### config.mk
export PLATFORM = ihp-sg13g2
export DESIGN_NAME = uart_rx_monitor
export DESIGN_NICKNAME = d
export VERILOG_FILES = /design/src/rtl/uart_rx_monitor.sv
export SDC_FILE = /design/constraint.sdc
export NUM_CORES = 1
export LEC_CHECK = 0
export BUFFER_PORTS_ARGS = -buffer_cell sg13g2_buf_2
export CAP_MARGIN = 25
export CORE_UTILIZATION = 55
export DETAILED_ROUTE_END_ITERATION = 16
export PLACE_DENSITY_LB_ADDON = 0.25
export SLEW_MARGIN = 20
export SYNTH_ARGS = -nofsm -noshare
export SYNTH_HDL_FRONTEND = slang
export SYNTH_SLANG_ARGS = --single-unit
### constraint.sdc
create_clock -name clk_in -period 2.4 [get_ports clk_in]
set_input_delay 0.48 -clock clk_in [delete_from_list [all_inputs] [get_ports clk_in]]
set_output_delay 0.48 -clock clk_in [all_outputs]
set_load 0.02 [all_outputs]
### src/rtl/uart_rx_monitor.sv
// rtl/uart_rx_monitor.sv - 8N1 UART receiver with error-tagged FIFO; UART_RX_MONITOR_PARITY_EN adds even parity
`timescale 1ns/1ps
module uart_rx_monitor #(
  parameter int DIVISOR    = 69,
  parameter int FIFO_DEPTH = 16
) (
  input  logic                          clk_in,
  input  logic                          reset,
  input  logic                          rx_i,
  input  logic                          rx_en_i,
  input  logic                          clear_i,
  input  logic                          ready_i,
  output logic                          valid_o,
  output logic [7:0]                    data_o,
  output logic                          frame_err_o,
  output logic                          parity_err_o,
  output logic                          overflow_o,
  output logic [$clog2(FIFO_DEPTH):0]   level_o,
  output logic                          busy_o
);

  localparam int CW = $clog2(DIVISOR);
  localparam int AW = $clog2(FIFO_DEPTH);
  localparam int LW = AW + 1;
`ifdef UART_RX_MONITOR_PARITY_EN
  localparam int EW = 10;
`else
  localparam int EW = 9;
`endif
  localparam logic [CW-1:0] HALF_LOAD = CW'(DIVISOR / 2 - 1);
  localparam logic [CW-1:0] FULL_LOAD = CW'(DIVISOR - 1);

  typedef enum logic [2:0] {
    ST_IDLE,
    ST_START,
    ST_DATA,
`ifdef UART_RX_MONITOR_PARITY_EN
    ST_PARITY,
`endif
    ST_STOP
  } state_t;

  state_t r_state, w_next;

  logic          r_rx_meta, r_rx_s;
  logic [CW-1:0] r_cnt;
  logic [2:0]    r_idx;
  logic [7:0]    r_data;
  logic          w_tick;
  logic          w_load, w_clr_idx, w_shift, w_push;
  logic [CW-1:0] w_load_val;
  logic          w_frame_err;
  logic [EW-1:0] w_entry;
`ifdef UART_RX_MONITOR_PARITY_EN
  logic          r_par;
  logic          w_samp_par;
  logic          w_par_err;
`endif

  logic [EW-1:0] r_mem [FIFO_DEPTH];
  logic [LW-1:0] r_wptr, r_rptr;
  logic          r_overflow;
  logic [LW-1:0] w_level;
  logic          w_full, w_empty, w_pop, w_wr;
  logic [EW-1:0] w_head;

  // Line idles high, so the synchronizer resets to 1 to avoid a false start.
  always_ff @(posedge clk_in or posedge reset) begin
    if (reset) begin
      r_rx_meta <= 1'b1;
      r_rx_s    <= 1'b1;
    end else begin
      r_rx_meta <= rx_i;
      r_rx_s    <= r_rx_meta;
    end
  end

  assign w_tick = (r_cnt == '0);

  always_ff @(posedge clk_in or posedge reset) begin
    if (reset) r_state <= ST_IDLE;
    else       r_state <= w_next;
  end

  always_comb begin
    w_next = r_state;
    if (!rx_en_i) begin
      w_next = ST_IDLE;
    end else begin
      case (r_state)
        ST_IDLE:   if (!r_rx_s) w_next = ST_START;
        ST_START:  if (w_tick) w_next = r_rx_s ? ST_IDLE : ST_DATA;
`ifdef UART_RX_MONITOR_PARITY_EN
        ST_DATA:   if (w_tick && r_idx == 3'd7) w_next = ST_PARITY;
        ST_PARITY: if (w_tick) w_next = ST_STOP;
`else
        ST_DATA:   if (w_tick && r_idx == 3'd7) w_next = ST_STOP;
`endif
        ST_STOP:   if (w_tick) w_next = ST_IDLE;
        default:   w_next = ST_IDLE;
      endcase
    end
  end

  always_comb begin
    w_load     = 1'b0;
    w_load_val = '0;
    w_clr_idx  = 1'b0;
    w_shift    = 1'b0;
    w_push     = 1'b0;
`ifdef UART_RX_MONITOR_PARITY_EN
    w_samp_par = 1'b0;
`endif
    if (rx_en_i) begin
      case (r_state)
        ST_IDLE: if (!r_rx_s) begin
          w_load     = 1'b1;
          w_load_val = HALF_LOAD;
        end
        ST_START: if (w_tick && !r_rx_s) begin
          w_load     = 1'b1;
          w_load_val = FULL_LOAD;
          w_clr_idx  = 1'b1;
        end
        ST_DATA: if (w_tick) begin
          w_shift    = 1'b1;
          w_load     = 1'b1;
          w_load_val = FULL_LOAD;
        end
`ifdef UART_RX_MONITOR_PARITY_EN
        ST_PARITY: if (w_tick) begin
          w_samp_par = 1'b1;
          w_load     = 1'b1;
          w_load_val = FULL_LOAD;
        end
`endif
        ST_STOP: if (w_tick) w_push = 1'b1;
        default: ;
      endcase
    end
  end

  always_ff @(posedge clk_in or posedge reset) begin
    if (reset) begin
      r_cnt  <= '0;
      r_idx  <= '0;
      r_data <= '0;
`ifdef UART_RX_MONITOR_PARITY_EN
      r_par  <= 1'b0;
`endif
    end else begin
      if (w_load)       r_cnt <= w_load_val;
      else if (!w_tick) r_cnt <= r_cnt - CW'(1);
      if (w_clr_idx) begin
        r_idx <= '0;
      end else if (w_shift) begin
        r_data[r_idx] <= r_rx_s;
        r_idx         <= r_idx + 3'd1;
      end
`ifdef UART_RX_MONITOR_PARITY_EN
      if (w_samp_par) r_par <= r_rx_s;
`endif
    end
  end

  assign w_frame_err = ~r_rx_s;
`ifdef UART_RX_MONITOR_PARITY_EN
  assign w_par_err = (^r_data) ^ r_par;
  assign w_entry   = {w_par_err, w_frame_err, r_data};
`else
  assign w_entry   = {w_frame_err, r_data};
`endif

  // Pointers carry one extra wrap bit, so their difference is the occupancy.
  assign w_level = r_wptr - r_rptr;
  assign w_full  = (w_level == LW'(FIFO_DEPTH));
  assign w_empty = (w_level == '0);
  assign w_pop   = !w_empty && ready_i;
  assign w_wr    = w_push && (!w_full || w_pop);

  always_ff @(posedge clk_in or posedge reset) begin
    if (reset) begin
      r_wptr     <= '0;
      r_rptr     <= '0;
      r_overflow <= 1'b0;
    end else if (clear_i) begin
      r_wptr     <= '0;
      r_rptr     <= '0;
      r_overflow <= 1'b0;
    end else begin
      if (w_wr)            r_wptr     <= r_wptr + LW'(1);
      if (w_pop)           r_rptr     <= r_rptr + LW'(1);
      if (w_push && !w_wr) r_overflow <= 1'b1;
    end
  end

  always_ff @(posedge clk_in) begin
    if (w_wr && !clear_i) r_mem[r_wptr[AW-1:0]] <= w_entry;
  end

  assign w_head      = r_mem[r_rptr[AW-1:0]];
  assign valid_o     = !w_empty;
  assign data_o      = valid_o ? w_head[7:0] : 8'h00;
  assign frame_err_o = valid_o & w_head[8];
`ifdef UART_RX_MONITOR_PARITY_EN
  assign parity_err_o = valid_o & w_head[9];
`else
  assign parity_err_o = 1'b0;
`endif
  assign overflow_o  = r_overflow;
  assign level_o     = w_level;
  assign busy_o      = (r_state != ST_IDLE);

endmodule

==> results of run 1 <==
## registers in the layout, summed over array words and instances (netlist names)
register / flops
overflow_o: 1
r_rx_meta: 1
r_cnt: 7
r_mem: 144
r_wptr: 5
r_state: 2
r_rptr: 5
r_data: 8
r_idx: 3
r_rx_s: 1
## critical path, cell delays in order (launching register included)
cell and delay, ns:
dfrbpq_1 0.22, nor2b_1 0.16, a21o_1 0.14, buf_2 0.12
or4_1 0.11, nand4_1 0.15, and2_2 0.16, buf_8 0.08
nor2b_1 0.14, buf_2 0.15
## worst paths after layout
check | to | slack [ns] | depth (start not counted)
max | data_o[0] | 0.13 | 9
max reg2reg | r_mem[7][0] | 0.22 | 9
max in group asynchronous | r_cnt[5] | 1.49 | 4
min | r_rx_s | 0.19 | 0
min in group asynchronous | overflow_o | 0.39 | 2
min reg2reg | r_rx_s | 0.19 | 0
## per-stage QoR
stage,setup slack (ns),instance area [sq um],total power [W]
final,0.132,18900,0.00791
after global routing,0.000966,18900,0.00815
after CTS,0.0177,18900,0.00790
after detailed placement,0.247,17300,0.00495
after global placement,0.252,17300,0.00493
after floorplan,0.592,17100,0.00478
## power groups by stage
stage | Combinational [W] | Sequential [W] | Clock, W
2_1_floorplan | 0.000638 | 0.00414 | 0
3_3_place_gp | 0.000770 | 0.00416 | 0
3_5_place_dp | 0.000785 | 0.00416 | 0
4_1_cts | 0.000797 | 0.00413 | 0.00297
5_1_grt | 0.000901 | 0.00413 | 0.00311
6_report | 0.000833 | 0.00413 | 0.00294
## synth_stat cells, types with 3 or more instances
| master | instances |
|---|---|
| xnor2_1 | 8 |
| mux4_1 | 45 |
| nand4_1 | 7 |
| or2_1 | 4 |
| buf_4 | 14 |
| mux2_1 | 157 |
| inv_1 | 13 |
| or4_1 | 5 |
| nor2b_1 | 22 |
| nand2b_1 | 10 |
| o21ai_1 | 30 |
| nor2_1 | 24 |
| nand3b_1 | 3 |
| a21oi_1 | 19 |
| nand3_1 | 12 |
| a22oi_1 | 3 |
| buf_1 | 48 |
| and4_1 | 4 |
| a21o_1 | 4 |
| dfrbpq_1 | 177 |
| nor4_2 | 3 |
| nor3_1 | 20 |
| nand2_1 | 23 |
| buf_2 | 13 |
## kinds of logic (layout without fill, tap and decap cells)
group / Yosys count / count (layout) / share of synthesized area [%]
flops: 177 / 177 / 53.9
mux: 202 / 202 / 28.4
simple gates: 145 / 145 / 8.46
compound gates: 57 / 57 / 3.37
other cells: 2 / 145 / 0.0902
buf+inv: 90 / 193 / 4.90
xor+xnor: 10 / 10 / 0.902
## area by class of cell
type	count	area (sq um)	area share, %
Sequential cell	177	8670	45.8
Multi-Input combinational cell	414	6620	34.9
Clock buffer	49	1500	7.94
Tie cell	145	1050	5.56
Timing Repair Buffer	116	934	4.94
Clock inverter	15	81.6	0.431
Inverter	13	70.8	0.374
## layer usage
layer   up-vias  wire length [um]  global-route usage [%]
Metal1     2985                 -                       -
Metal2     2669             15100                    23.4
Metal3      163             11700                    13.5
Metal4        0              1030                   0.199
Metal5        -                 0                       0
## timing repair
action,4_1_cts,5_1_grt
setup buffers,1,1
resized for setup,8,6
endpoints found under the setup margin,9,8
==> results.cfg, run 1 <==
[placement]
placed_cells = 863
gp_congestion = 0.451
detailed_place_hpwl_um = 20400
io_buffers = 22

[route]
wl_per_cell_um = 29.9
drt_iter0_drc = 341
drt-total-wl_um = 27800
vias = 5817
vias_per_cell = 6.26
dr.pass1.iters = 5
antenna_left = 0
drc = 0

[critical_path]
setup.worst_path.start = r_rptr[1]
path_class = reg2out
required_ns = 1.92
r2r-start = r_cnt[0]
crit_arrival_ns = 1.79
critPathLaunchType = flop
worst_setup_path_end_kind = output pin
path_max_fanout = 8

[yosys]
synth_area_sq_mm = 0.0161
syn_inst = 683
yosys.area.top_type = dfrbpq_1
synth.distinct_cells = 35
yosys_most_used_dff = dfrbpq_1
synth_area_leaders = dfrbpq_1, mux2_1, mux4_1
synth_top_area_share_pct = 53.9
ys_ff_latch = 177
ys_warn_count = 1
syn_area_per_cell_sq_um = 23.6
synth_seq_area_share_pct = 53.9

[cts]
cts_buffers = 49
clk_pin_slew_ns = 0.03
cts_max_path_buffers = 3
ctsHtreeMaxLevel = 5
clk-insertion-delay-late_ns = 0.37
ctsHoldBuffers = 0
clkSinkCount = 177
cts-root-buf = buf_8
cts_tree = built

[power_and_ir_drop]
power_density_mw_per_mm2 = 418
pwr-share-comb_pct = 10.5
switching_power_w = 0.00142
pwr-share-seq_pct = 52.2
swShare_pct = 17.9
leakage_nw = 717
vdd_ir_drop_max_mv = 9.27
p_clk_share_pct = 37.2
internal_power_w = 0.00649

[timing]
setup_viol = 0
post-route-period-util_pct = 94.5
drv_fanout = 1
finalMaxSlewViolations = 0
maxSlewHeadroom_pct = 81.9
worst_pin_slew_ns = 0.455
fin_skew_ns = 0.00558
period_needed_ns = 2.27
max_freq_mhz = 441
hold_violations = 0
rsz0062_at_grt = no
tns_ns = 0
hold_ws_ns = 0.195

[hold_path]
hp-start = r_rx_meta
hold_path_class = reg2reg

[cells_and_area]
stdcell_count = 929
final_common_cell = dfrbpq_1
syn_to_final_growth_pct = 17.7
drive_above_1_share_pct = 10.1
finish.utilization_pct = 66.8
antenna_cells = 0
final_cell_mix = dfrbpq_1, mux2_1, tiehi
num-fill-cells = 1248
nets = 922

[outcome]
status = finished, violations left
violations = fanout limit

[floorplanning]
initial_utilization_pct = 56.8
core_area_sq_mm = 0.0283
io_pins = 24
dieArea_sq_mm = 0.0424
die_h_um = 206
taps = 0
fp-row-count = 44
fp.dieW_um = 206

[global_routing]
track_usage_pct = 9.00
antenna_found_initial = 0
grt_pass1_wl_um = 43400
grt_start_max_net_pins = 17
overflow = 0
first_global_vias = 6098

[flow_run]
maxCapViolCount = 0
No activity file was read; power rests on OpenSTA's default activity.
==> run 2: changes to the inputs <==
SETUP_SLACK_MARGIN = 0.3   (was unset)
==> run 2 against run 1 <==
Net effect:
- largest power group unchanged
- final cell count grew 1.5%
- hold slack is essentially flat
- critical endpoint is now valid_o
- critical path depth is the same
- core utilization grew 1.1 points
- fmax grew 7.3%
- the flow still finishes with violations (fanout limit)
- sequential cell count is the same
- non-clock buffer count grew 14
- clock-buffer cell count is the same
==> results.cfg, run 2 (synthesis gave the netlist of run 1 again) <==
[cells_and_area]
drive_above_1_share_pct = 12.2
design_area_sq_mm = 0.0192
num-fill-cells = 1231
largest_reg_flops = 144
syn_to_final_growth_pct = 19.6
finish.utilization_pct = 67.9
final_common_cell = dfrbpq_1
nets = 936
antenna_cells = 0
final_cell_mix = dfrbpq_1, mux2_1, tiehi

[timing]
rsz0062_at_grt = yes
worst_pin_slew_ns = 0.366
fin_skew_ns = 0.00497
setup_viol = 0
hold_ws_ns = 0.195
tns_ns = 0
finalMaxSlewViolations = 0
max_freq_mhz = 473
maxSlewHeadroom_pct = 85.4
post-route-period-util_pct = 88.1
period_needed_ns = 2.11
hold_violations = 0
drv_fanout = 1

[critical_path]
slowest_delay_ns = 0.21
critPathLaunchType = flop
critPathSlowestCell = dfrbpq_2
required_ns = 1.92
crit_chain = buf_2 > xnor2_1 > nand2_1 > nor2_2 > and2_2 > buf_8 > buf_1 > inv_4 > buf_8
path_class = reg2out
crit_arrival_ns = 1.63
path_max_fanout = 8
worst_setup_path_end_kind = output pin
crit_top_cell = buf_8

[floorplanning]
core_area_sq_mm = 0.0283
die_h_um = 206
io_pins = 24
dieArea_sq_mm = 0.0424
taps = 0
fp-row-count = 44
fp.dieW_um = 206
initial_utilization_pct = 56.8

[power_and_ir_drop]
pwr-share-seq_pct = 51.5
p_clk_share_pct = 36.8
pwr-share-comb_pct = 11.7
total_power_w = 0.00801
switching_power_w = 0.00145
power_density_mw_per_mm2 = 417
internal_power_w = 0.00656
swShare_pct = 18.1
vdd_ir_drop_max_mv = 7.62
leakage_nw = 705

[route]
drc = 0
vias = 5852
antenna_left = 0
dr.pass1.iters = 4
wl_per_cell_um = 29.6
drt_iter0_drc = 293
drt-total-wl_um = 28000
vias_per_cell = 6.21

[cts]
clk-insertion-delay-late_ns = 0.37
cts_tree = built
cts-root-buf = buf_8
ctsHoldBuffers = 0
ctsHtreeMaxLevel = 5
cts_buffers = 49
cts_max_path_buffers = 3
clkSinkCount = 177
clk_pin_slew_ns = 0.03

[outcome]
status = finished, violations left
violations = fanout limit

[global_routing]
track_usage_pct = 9.06
grt_pass1_wl_um = 43700
grt_start_max_net_pins = 17
overflow = 0
first_global_vias = 6160
antenna_found_initial = 0

[hold_path]
hold_path_class = reg2reg

[placement]
placed_area_sq_mm = 0.0173
gp_congestion = 0.451
io_buffers = 22
detailed_place_hpwl_um = 20400

[flow_run]
maxCapViolCount = 0
run 2: metrics by stage:
step | worst slack, ns | instances
finish | 0.287 | 943
global route | 0.159 | 943
CTS | 0.270 | 935
detailed placement | 0.247 | 863
global placement | 0.252 | 863
floorplan | 0.592 | 826
run 2: routing by layer:
| layer | up-vias | GRT usage, % | wire length (um) |
|---|---|---|---|
| Metal3 | 157 | 13.6 | 11700 |
| Metal2 | 2679 | 23.5 | 15200 |
| Metal5 | - | 0 | 53 |
| Metal4 | 3 | 0.189 | 920 |
| Metal1 | 3013 | - | - |
run 2: power by group through the flow:
| stage | sequential (W) | clock [W] | combinational [W] |
|---|---|---|---|
| 3_5_place_dp | 0.00416 | 0 | 0.000785 |
| 6_report | 0.00413 | 0.00295 | 0.000940 |
| 3_3_place_gp | 0.00416 | 0 | 0.000770 |
| 2_1_floorplan | 0.00414 | 0 | 0.000638 |
| 5_1_grt | 0.00413 | 0.00312 | 0.00101 |
| 4_1_cts | 0.00413 | 0.00297 | 0.000892 |
run 2: what timing repair did:
action,4_1_cts,5_1_grt
pin swaps,5,4
endpoints found under the setup margin,47,31
resized for setup,41,10
gates cloned,0,0
setup buffers,8,8
run 2: worst paths after layout:
check | from | end | slack [ns] | depth (start not counted)
setup reg to reg | r_wptr[2] | r_mem[12][3] | 0.41 | 9
setup / recovery | r_wptr[2] | valid_o | 0.29 | 9
max in group asynchronous | reset | r_cnt[5] | 1.49 | 4
hold reg to reg | r_rx_meta | r_rx_s | 0.19 | 0
min in group asynchronous | reset | r_wptr[2] | 0.39 | 2
hold / removal | r_rx_meta | r_rx_s | 0.19 | 0
run 2: worst max-delay path, delay by kind of cell, from the launching register on:
family	cells	cell delay [ns]
XOR/XNOR	1	0.14
AND/OR/NAND/NOR	3	0.46
flip-flops	1	0.21
buffers and inverters	5	0.45
run 2: final cells by class:
class                   count  area, sq um  share of cell area (%)
repair buffers            130         1200                    6.21
flip-flops and latches    177         8680                    45.1
multi-input cells         414         6650                    34.6
clock buffers              49         1500                    7.82
clock inverters            15         81.6                   0.424
tie cells                 145         1050                    5.47
inverters                  13         76.2                   0.396
